--- config.mk ---
export PLATFORM = ihp-sg13g2
export DESIGN_NAME = ex_divider
export DESIGN_NICKNAME = d
export VERILOG_FILES = /design/src/rtl/ex_divider.sv
export SDC_FILE = /design/constraint.sdc
export NUM_CORES = 1
export LEC_CHECK = 0
export ABC_AREA = 1
export BUFFER_PORTS_ARGS = -buffer_cell sg13g2_buf_2
export CAP_MARGIN = 20
export CORE_UTILIZATION = 57
export DETAILED_ROUTE_END_ITERATION = 8
export PLACE_DENSITY = 0.78
export SLEW_MARGIN = 40
export SYNTH_ARGS = -nofsm -noshare
export SYNTH_HDL_FRONTEND = slang
export SYNTH_SLANG_ARGS = --single-unit
--- constraint.sdc ---
create_clock -name clk -period 4.9 [get_ports clk]
set_input_delay 0.245 -clock clk [delete_from_list [all_inputs] [get_ports clk]]
set_output_delay 0.245 -clock clk [all_outputs]
set_load 0.05 [all_outputs]
--- src/rtl/ex_divider.sv ---
`default_nettype none
// ============================================================================
// Module   : ex_divider
// Purpose  : Iterative RV32M DIV/DIVU/REM/REMU unit for the EX stage.
//            It uses one restoring radix-2 step per cycle, and stalls the
//            pipeline through busy.
// Revision : 1.0
// ============================================================================
module ex_divider #(
    parameter int WIDTH = 32
) (
    input  logic             clk,
    input  logic             rst,
    input  logic             start,
    input  logic [2:0]       funct3,
    input  logic             advance,
    input  logic [WIDTH-1:0] a,
    input  logic [WIDTH-1:0] b,
    output logic             busy,
    output logic             done,
    output logic [WIDTH-1:0] result
);

    localparam int CW = $clog2(WIDTH + 1);

    typedef enum logic [1:0] {
        S_IDLE = 2'd0,
        S_CALC = 2'd1,
        S_DONE = 2'd2
    } state_t;

    state_t           state_q, state_d;
    logic [CW-1:0]    cnt_q, cnt_d;
    logic [WIDTH-1:0] rem_q, rem_d;
    logic [WIDTH-1:0] quo_q, quo_d;
    logic [WIDTH-1:0] div_q, div_d;
    logic [WIDTH-1:0] result_q, result_d;
    logic             qneg_q, qneg_d;
    logic             rneg_q, rneg_d;
    logic             sel_rem_q, sel_rem_d;

    // Codes with funct3[2]=0 are not divides and fall through as DIVU.
    logic             w_signed, w_is_rem, w_a_neg, w_b_neg, w_b_zero, w_ovf;
    logic [WIDTH-1:0] w_abs_a, w_abs_b;
    logic [WIDTH:0]   w_shift;
    logic             w_fits;
    logic [WIDTH-1:0] w_diff, w_rem_step, w_quo_step, w_rem_fix, w_quo_fix;

    assign w_signed = funct3[2] & ~funct3[0];
    assign w_is_rem = funct3[2] & funct3[1];
    assign w_a_neg  = w_signed & a[WIDTH-1];
    assign w_b_neg  = w_signed & b[WIDTH-1];
    assign w_abs_a  = w_a_neg ? -a : a;
    assign w_abs_b  = w_b_neg ? -b : b;
    assign w_b_zero = (b == '0);
    assign w_ovf    = w_signed && (a == {1'b1, {(WIDTH-1){1'b0}}}) && (b == '1);

    // The shifted partial remainder needs one extra bit; after a restoring step
    // the kept value is always below the divisor, so WIDTH bits suffice to store it.
    assign w_shift    = {rem_q, quo_q[WIDTH-1]};
    assign w_fits     = (w_shift >= {1'b0, div_q});
    assign w_diff     = w_shift[WIDTH-1:0] - div_q;
    assign w_rem_step = w_fits ? w_diff : w_shift[WIDTH-1:0];
    assign w_quo_step = {quo_q[WIDTH-2:0], w_fits};
    assign w_quo_fix  = qneg_q ? -w_quo_step : w_quo_step;
    assign w_rem_fix  = rneg_q ? -w_rem_step : w_rem_step;

    always_comb begin
        state_d   = state_q;
        cnt_d     = cnt_q;
        rem_d     = rem_q;
        quo_d     = quo_q;
        div_d     = div_q;
        result_d  = result_q;
        qneg_d    = qneg_q;
        rneg_d    = rneg_q;
        sel_rem_d = sel_rem_q;
        busy      = 1'b0;
        case (state_q)
            S_IDLE: begin
                if (start) begin
                    busy      = 1'b1;
                    sel_rem_d = w_is_rem;
                    qneg_d    = w_a_neg ^ w_b_neg;
                    rneg_d    = w_a_neg;
                    if (w_b_zero) begin
                        result_d = w_is_rem ? a : '1;
                        state_d  = S_DONE;
                    end else if (w_ovf) begin
                        // a is the most negative value here, which is the DIV answer.
                        result_d = w_is_rem ? '0 : a;
                        state_d  = S_DONE;
                    end else begin
                        rem_d   = '0;
                        quo_d   = w_abs_a;
                        div_d   = w_abs_b;
                        cnt_d   = CW'(WIDTH);
                        state_d = S_CALC;
                    end
                end
            end
            S_CALC: begin
                busy  = 1'b1;
                rem_d = w_rem_step;
                quo_d = w_quo_step;
                cnt_d = cnt_q - CW'(1);
                if (cnt_q == CW'(1)) begin
                    result_d = sel_rem_q ? w_rem_fix : w_quo_fix;
                    state_d  = S_DONE;
                end
            end
            S_DONE: begin
                if (advance) begin
                    state_d = S_IDLE;
                end
            end
            default: state_d = S_IDLE;
        endcase
    end

    always_ff @(posedge clk) begin
        if (rst) begin
            state_q   <= S_IDLE;
            cnt_q     <= '0;
            rem_q     <= '0;
            quo_q     <= '0;
            div_q     <= '0;
            result_q  <= '0;
            qneg_q    <= 1'b0;
            rneg_q    <= 1'b0;
            sel_rem_q <= 1'b0;
        end else begin
            state_q   <= state_d;
            cnt_q     <= cnt_d;
            rem_q     <= rem_d;
            quo_q     <= quo_d;
            div_q     <= div_d;
            result_q  <= result_d;
            qneg_q    <= qneg_d;
            rneg_q    <= rneg_d;
            sel_rem_q <= sel_rem_d;
        end
    end

    assign done   = (state_q == S_DONE);
    assign result = result_q;

endmodule
`default_nettype wire

; ---- Word level (Yosys, flattened, before mapping)
; Index checks and enable logic that the tools add are counted.
; W data, S select, Z words.
[classes]
bitwise_logic = 8
eq_ne = 11
div = 0
add_sub_neg = 6
n_mux = 33
n_lt_le_gt_ge = 1
mul = 0
reduce_logical = 10
shifts = 0
[op_table]
columns = cell, count
row1 = $mux W32, 18
row2 = $pmux W32 S2, 3
row3 = $neg A32 Y32, 4
row4 = $eq A32 B32 Y1 const B, 2
row5 = $ge A33 B32 Y1, 1
row6 = $logic_not A32 Y1, 1
row7 = $sub A32 B32 Y32, 1
row8 = $mux W6, 3
row9 = $pmux W6 S2, 1
row10 = $reduce_and A4 Y1, 3
row11 = $mux W2, 5
row12 = $ne A2 B2 Y1 const B, 5
row13 = $eq A6 B1 Y1 const B, 1
row14 = $pmux W2 S3, 1
row15 = $sub A6 B1 Y6 const B, 1
row16 = $and A1 B1 Y1, 4
row17 = $ne A3 B3 Y1 const B, 1
row18 = $not A1 Y1, 3
row19 = $reduce_and A3 Y1, 1
row20 = $eq A2 B1 Y1 const B, 1
row21 = $eq A2 B2 Y1 const B, 1
row22 = $logic_and A1 B1 Y1, 2
row23 = $logic_not A2 Y1, 1
row24 = $pmux W1 S2, 1
row25 = 4 further kinds, 4
[word_totals]
out_inout_bits = 34
latchBits = 0
ram_bits = 0
wordCells = 78
mem_bits_ro = 0
n_memories = 0
reg_bits = 139

; ---- Longest topological paths before layout
[logic_depth]
word_depth = 8
depth_mapped = 51
depth_no_buf = 51

; ---- Worst setup path after synthesis
; No wires, ideal clock.
[synth_path]
path_type = register to register
from = register quo_q[31]
to = register result_q[27] (netlist: result[27])
setup_slack_ns = 1.307
setup_time_ns = 0.126
n_path_buf = 2
required_ns = 4.774
t_arrival_ns = 3.466
path_stages_with_launch = 51
cell_sequence = dfrbpq_1 nor2_2 o21ai_1 nand2_1 nand2_2 nand2_2 nand2_2 nand3_1 nand2_2 nand3_1 nand2_2 nand3_1 nand2_2 nand2_2 nand2_2 nand2_2 nand2_2 nand2_2 (+15 left out) buf_8 nand2_1 nand2_2 nand3_1 nor3_2 nand4_1 nor3_2 nand4_1 nor3_2 nand4_1 nand2_2 buf_8 nand2_1 nand2_1 nand3_1 nand3_1 nand2_1 a21oi_1
[synth_between]
elab_chain_cells = 7
word_cells_on_any_way = 10
classes_between = add/sub (3) / order compare (1) / mux (6)
[synth_lines]
columns = element, line
row1 = "start, declared", 35  ; logic [WIDTH-1:0] quo_q, quo_d;
row2 = "start signal, assigned", 136  ; quo_q <= quo_d;
row3 = $sub A32 B32 Y32 or $ge A33 B32 Y1 (tied branches), "62, 61"
row4 = $mux W32, 63  ; assign w_rem_step = w_fits ? w_diff : w_shift[WIDTH-1:0];
row5 = $neg A32 Y32, 66  ; assign w_rem_fix = rneg_q ? -w_rem_step : w_rem_step;
row6 = $mux W32, 66
row7 = $mux W32 (*), 108  ; result_d = sel_rem_q ? w_rem_fix : w_quo_fix;
row8 = $mux W32 (*), 107  ; if (cnt_q == CW'(1)) begin
row9 = $pmux W32 S2 (*), 79  ; case (state_q)
row10 = "end signal, assigned", 138  ; result_q <= result_d;
row11 = "end, declared", 37  ; logic [WIDTH-1:0] result_q, result_d;
; Every way passes the cells marked *; elsewhere a longest branch is shown, timed or not. The select of a mux whose other input is x is not followed.
; A chain may end at the register's enable or synchronous reset.

; ---- Worst setup path after layout
[layout_path]
from = register quo_q[31]
to = register result_q[30] (netlist: result[30])
; The elaborated chain is that of the path after synthesis.

==> results.cfg <==
[floorplanning]
dieArea_mm2 = 0.0499
core_area_mm2 = 0.0348
die_height_um = 223
die_w_um = 223
start_util_pct = 58.2
num_rows = 49
taps = 0
io_pins = 105

[pwr]
total_power_mw = 3.93
peakVddDrop_uv = 5670
power.density_mw_per_mm2 = 164
p_leak_nw = 788

[yosys]
yosys.area_share.xor_xnor_pct = 7.32
ys_warn_count = 1
synth.top_cell.area_share_pct = 33.7
syn_area_per_cell_um2 = 12.1
yosysTopAreaCell = dfrbpq_1
syn_area_mm2 = 0.0202
ys_seq_elements = 139
synth-compound-area-share_pct = 23.1
synth_area_leaders = dfrbpq_1 (34%), a21oi_1 (9.8%), nand2_1 (9.7%)
synth_simple_gate_area_share_pct = 27.2
synth.distinct_cells = 33
yosysSeqAreaShare_pct = 33.7
synth_cells = 1668
ys.flop_type = dfrbpq_1
synth_mux_area_share_pct = 0
synth_comb_area_leader = simple AND/OR/NAND/NOR gates

[clocking]
clk_pin_slew_worst_paths_ns = 0.03
clk_path_buf_depth = 3
htree_levels = 5
insertion_delay_ns = 0.37
clock-sinks = 139
clock_tree.root_cell = buf_8
cts_buffers = 49
cts_hold_buffers = 0
cts_tree = built

[routing]
routed_wl_um = 45600
vias = 11900
postRouteAntennaNets = 0
drt_first_pass_iters = 4
wire_per_inst_um = 22.7
wl_metal4_um = 2180
vias_per_cell = 5.95
metal3_length_um = 21200
wl_metal2_um = 22300
drt_iter0_drc = 812
post-route-drc-count = 0

[grt]
grt_pass1_vias = 11600
grt_pass1_wl_um = 72100
grt_max_degree = 17
track_usage_pct = 11.9
grt-ovfl-total = 0
antenna_found_initial = 0

[sta]
worst_pin_slew_ns = 0.556
fmax_ghz = 0.226
slew_headroom_pct = 77.8
setup_viol = 0
setup_slack_ns = 0.478
report.final.slew_viol_count = 0
finClkSkew_ns = 0.00668
period_share_pct = 90.3
period_minus_slack_ns = 4.42
hold_viol = 0
fanout_violations = 1
rsz0062_at_grt = no

[place]
pre_cts_ws_ns = -0.106
dpl.cell_count = 1945
place.gp.congestion = 0.541
dp_hpwl_um = 36500
io_buffers = 104

[worst_hold_path]
hp-class = in -> reg
min-delay-start = advance
hold_depth = 4
hold_end = state_q[1]

[cells_and_area]
layout-drive-gt1-share_pct = 11.0
final_util_pct = 68.9
final_nets = 2069
instances_no_fill = 2007
area_delta_synth_final_pct = 18.4
antenna_cells = 0

[worst_setup_path]
criticalPathCategory = reg -> reg
cp.required_ns = 5.14
max_stage_delay_ns = 0.25
r2r-start = quo_q[31]
worstReg2RegEnd = result[30]
crit_top_cell = nand2_2
r2r_cells = 48
rrSetupSlack_ns = 0.48
critPathSlowestCell = nor3_2
startpoint_type = flop
cp_max_fo = 8
cp-end-kind = flop
crit_arrival_ns = 4.67

[run]
maxCapViolCount = 0

[run_status]
status = finished, violations left
violations = fanout limit
## per-layer routing
| layer | track usage (%) | vias up | part of all wire [%] |
|---|---|---|---|
| Metal5 | 0 | - | 0.015 |
| Metal4 | 0.0783 | 2 | 4.8 |
| Metal3 | 19.6 | 368 | 46 |
| Metal2 | 29.0 | 5405 | 49 |
| Metal1 | - | 6170 | - |
## synth_stat cells (4+ instances only)
master	n
nor2b_1	22
nor3_2	8
nor2_1	150
a21o_1	7
nand2_1	270
nand3b_1	10
nand4_1	18
nand2b_1	38
nor4_1	5
inv_1	175
dfrbpq_1	139
nand2_2	33
xor2_1	23
buf_2	11
a221oi_1	31
nand3_1	66
buf_1	76
o21ai_1	214
nor2_2	11
a21oi_1	218
and2_1	7
xnor2_1	79
a22oi_1	18
nor3_1	20
inv_2	4
buf_4	4
## worst max-delay path: cells and delay by family, from the launching register on
kind	cells	cell delay, ns
AOI/OAI and AO/OA	4	0.42
buffers and inverters	2	0.31
DFF	1	0.22
and+or+nand+nor	42	3.33
## power by group
| group | switching (mW) | internal (mW) |
|---|---|---|
| logic | 0.518 | 0.260 |
| registers | 0.0628 | 1.69 |
| clock network | 0.426 | 0.973 |
## kinds of logic after synthesis
| kind of cell | Yosys count |
|---|---|
| xor+xnor | 102 |
| buf+inv | 274 |
| simple gates | 663 |
| other cells | 1 |
| compound gates | 489 |
| flops | 139 |
## what timing repair did
| action | CTS | global route |
|---|---|---|
| resized for setup | 0 | 2 |
| setup endpoints to repair | 0 | 93 |
| setup buffers | 0 | 2 |
## per-stage QoR
step / setup TNS [ns] / cell area [um2] / hold WS (ns)
after CTS: 0 / 23900 / 0.0741
after floorplan: 0 / 21200 / 0.277
after global routing: 0 / 23900 / 0.0920
after global placement: -0.0155 / 22300 / 0.287
after detailed placement: -1.65 / 22300 / 0.291
final: 0 / 23900 / 0.105
## placed cells by master (no fill, tap or decap), types with 9 or more instances in the layout
master | netlist | final
a21oi_1 | 218 | 218
a221oi_1 | 31 | 31
a22oi_1 | 18 | 18
buf_1 | 76 | 124
buf_16 | 0 | 16
buf_2 | 11 | 108
buf_8 | 2 | 33
dfrbpq_1 | 139 | 139
inv_1 | 175 | 185
nand2_1 | 270 | 270
nand2_2 | 33 | 33
nand2b_1 | 38 | 38
nand3_1 | 66 | 66
nand3b_1 | 10 | 10
nand4_1 | 18 | 18
nor2_1 | 150 | 150
nor2_2 | 11 | 11
nor2b_1 | 22 | 22
nor3_1 | 20 | 19
nor3_2 | 8 | 9
o21ai_1 | 214 | 214
tiehi | 1 | 139
xnor2_1 | 79 | 79
xor2_1 | 23 | 23
## worst max path at each step
stage | from | endpoint | slack (ns) | cells after the start
finish | quo_q[31] | result[30] | 0.48 | 48
global route | quo_q[31] | result[28] | 0.02 | 48
CTS | a[0] | quo_q[5] | 0.27 | 32
detailed placement | a[0] | quo_q[5] | -0.11 | 32
global placement | a[0] | quo_q[11] | -0.01 | 32
floorplan | quo_q[31] | result[27] | 1.31 | 50
## registers in the layout, indices dropped and copies added, names as in the netlist
name,flops
cnt_q,6
div_q,32
qneg_q,1
quo_q,32
rem_q,32
result,32
rneg_q,1
sel_rem_q,1
state_q,2
## cell type report
cell class	instances	area, um2
fill	1863	10800
multi-input combinational	1254	11600
clock inverter	11	59.9
sequential	139	6810
timing repair buffer	234	1910
tie	139	1010
clock buffer	49	1500
inverter	181	1010
No activity file was read; power rests on OpenSTA's default activity.
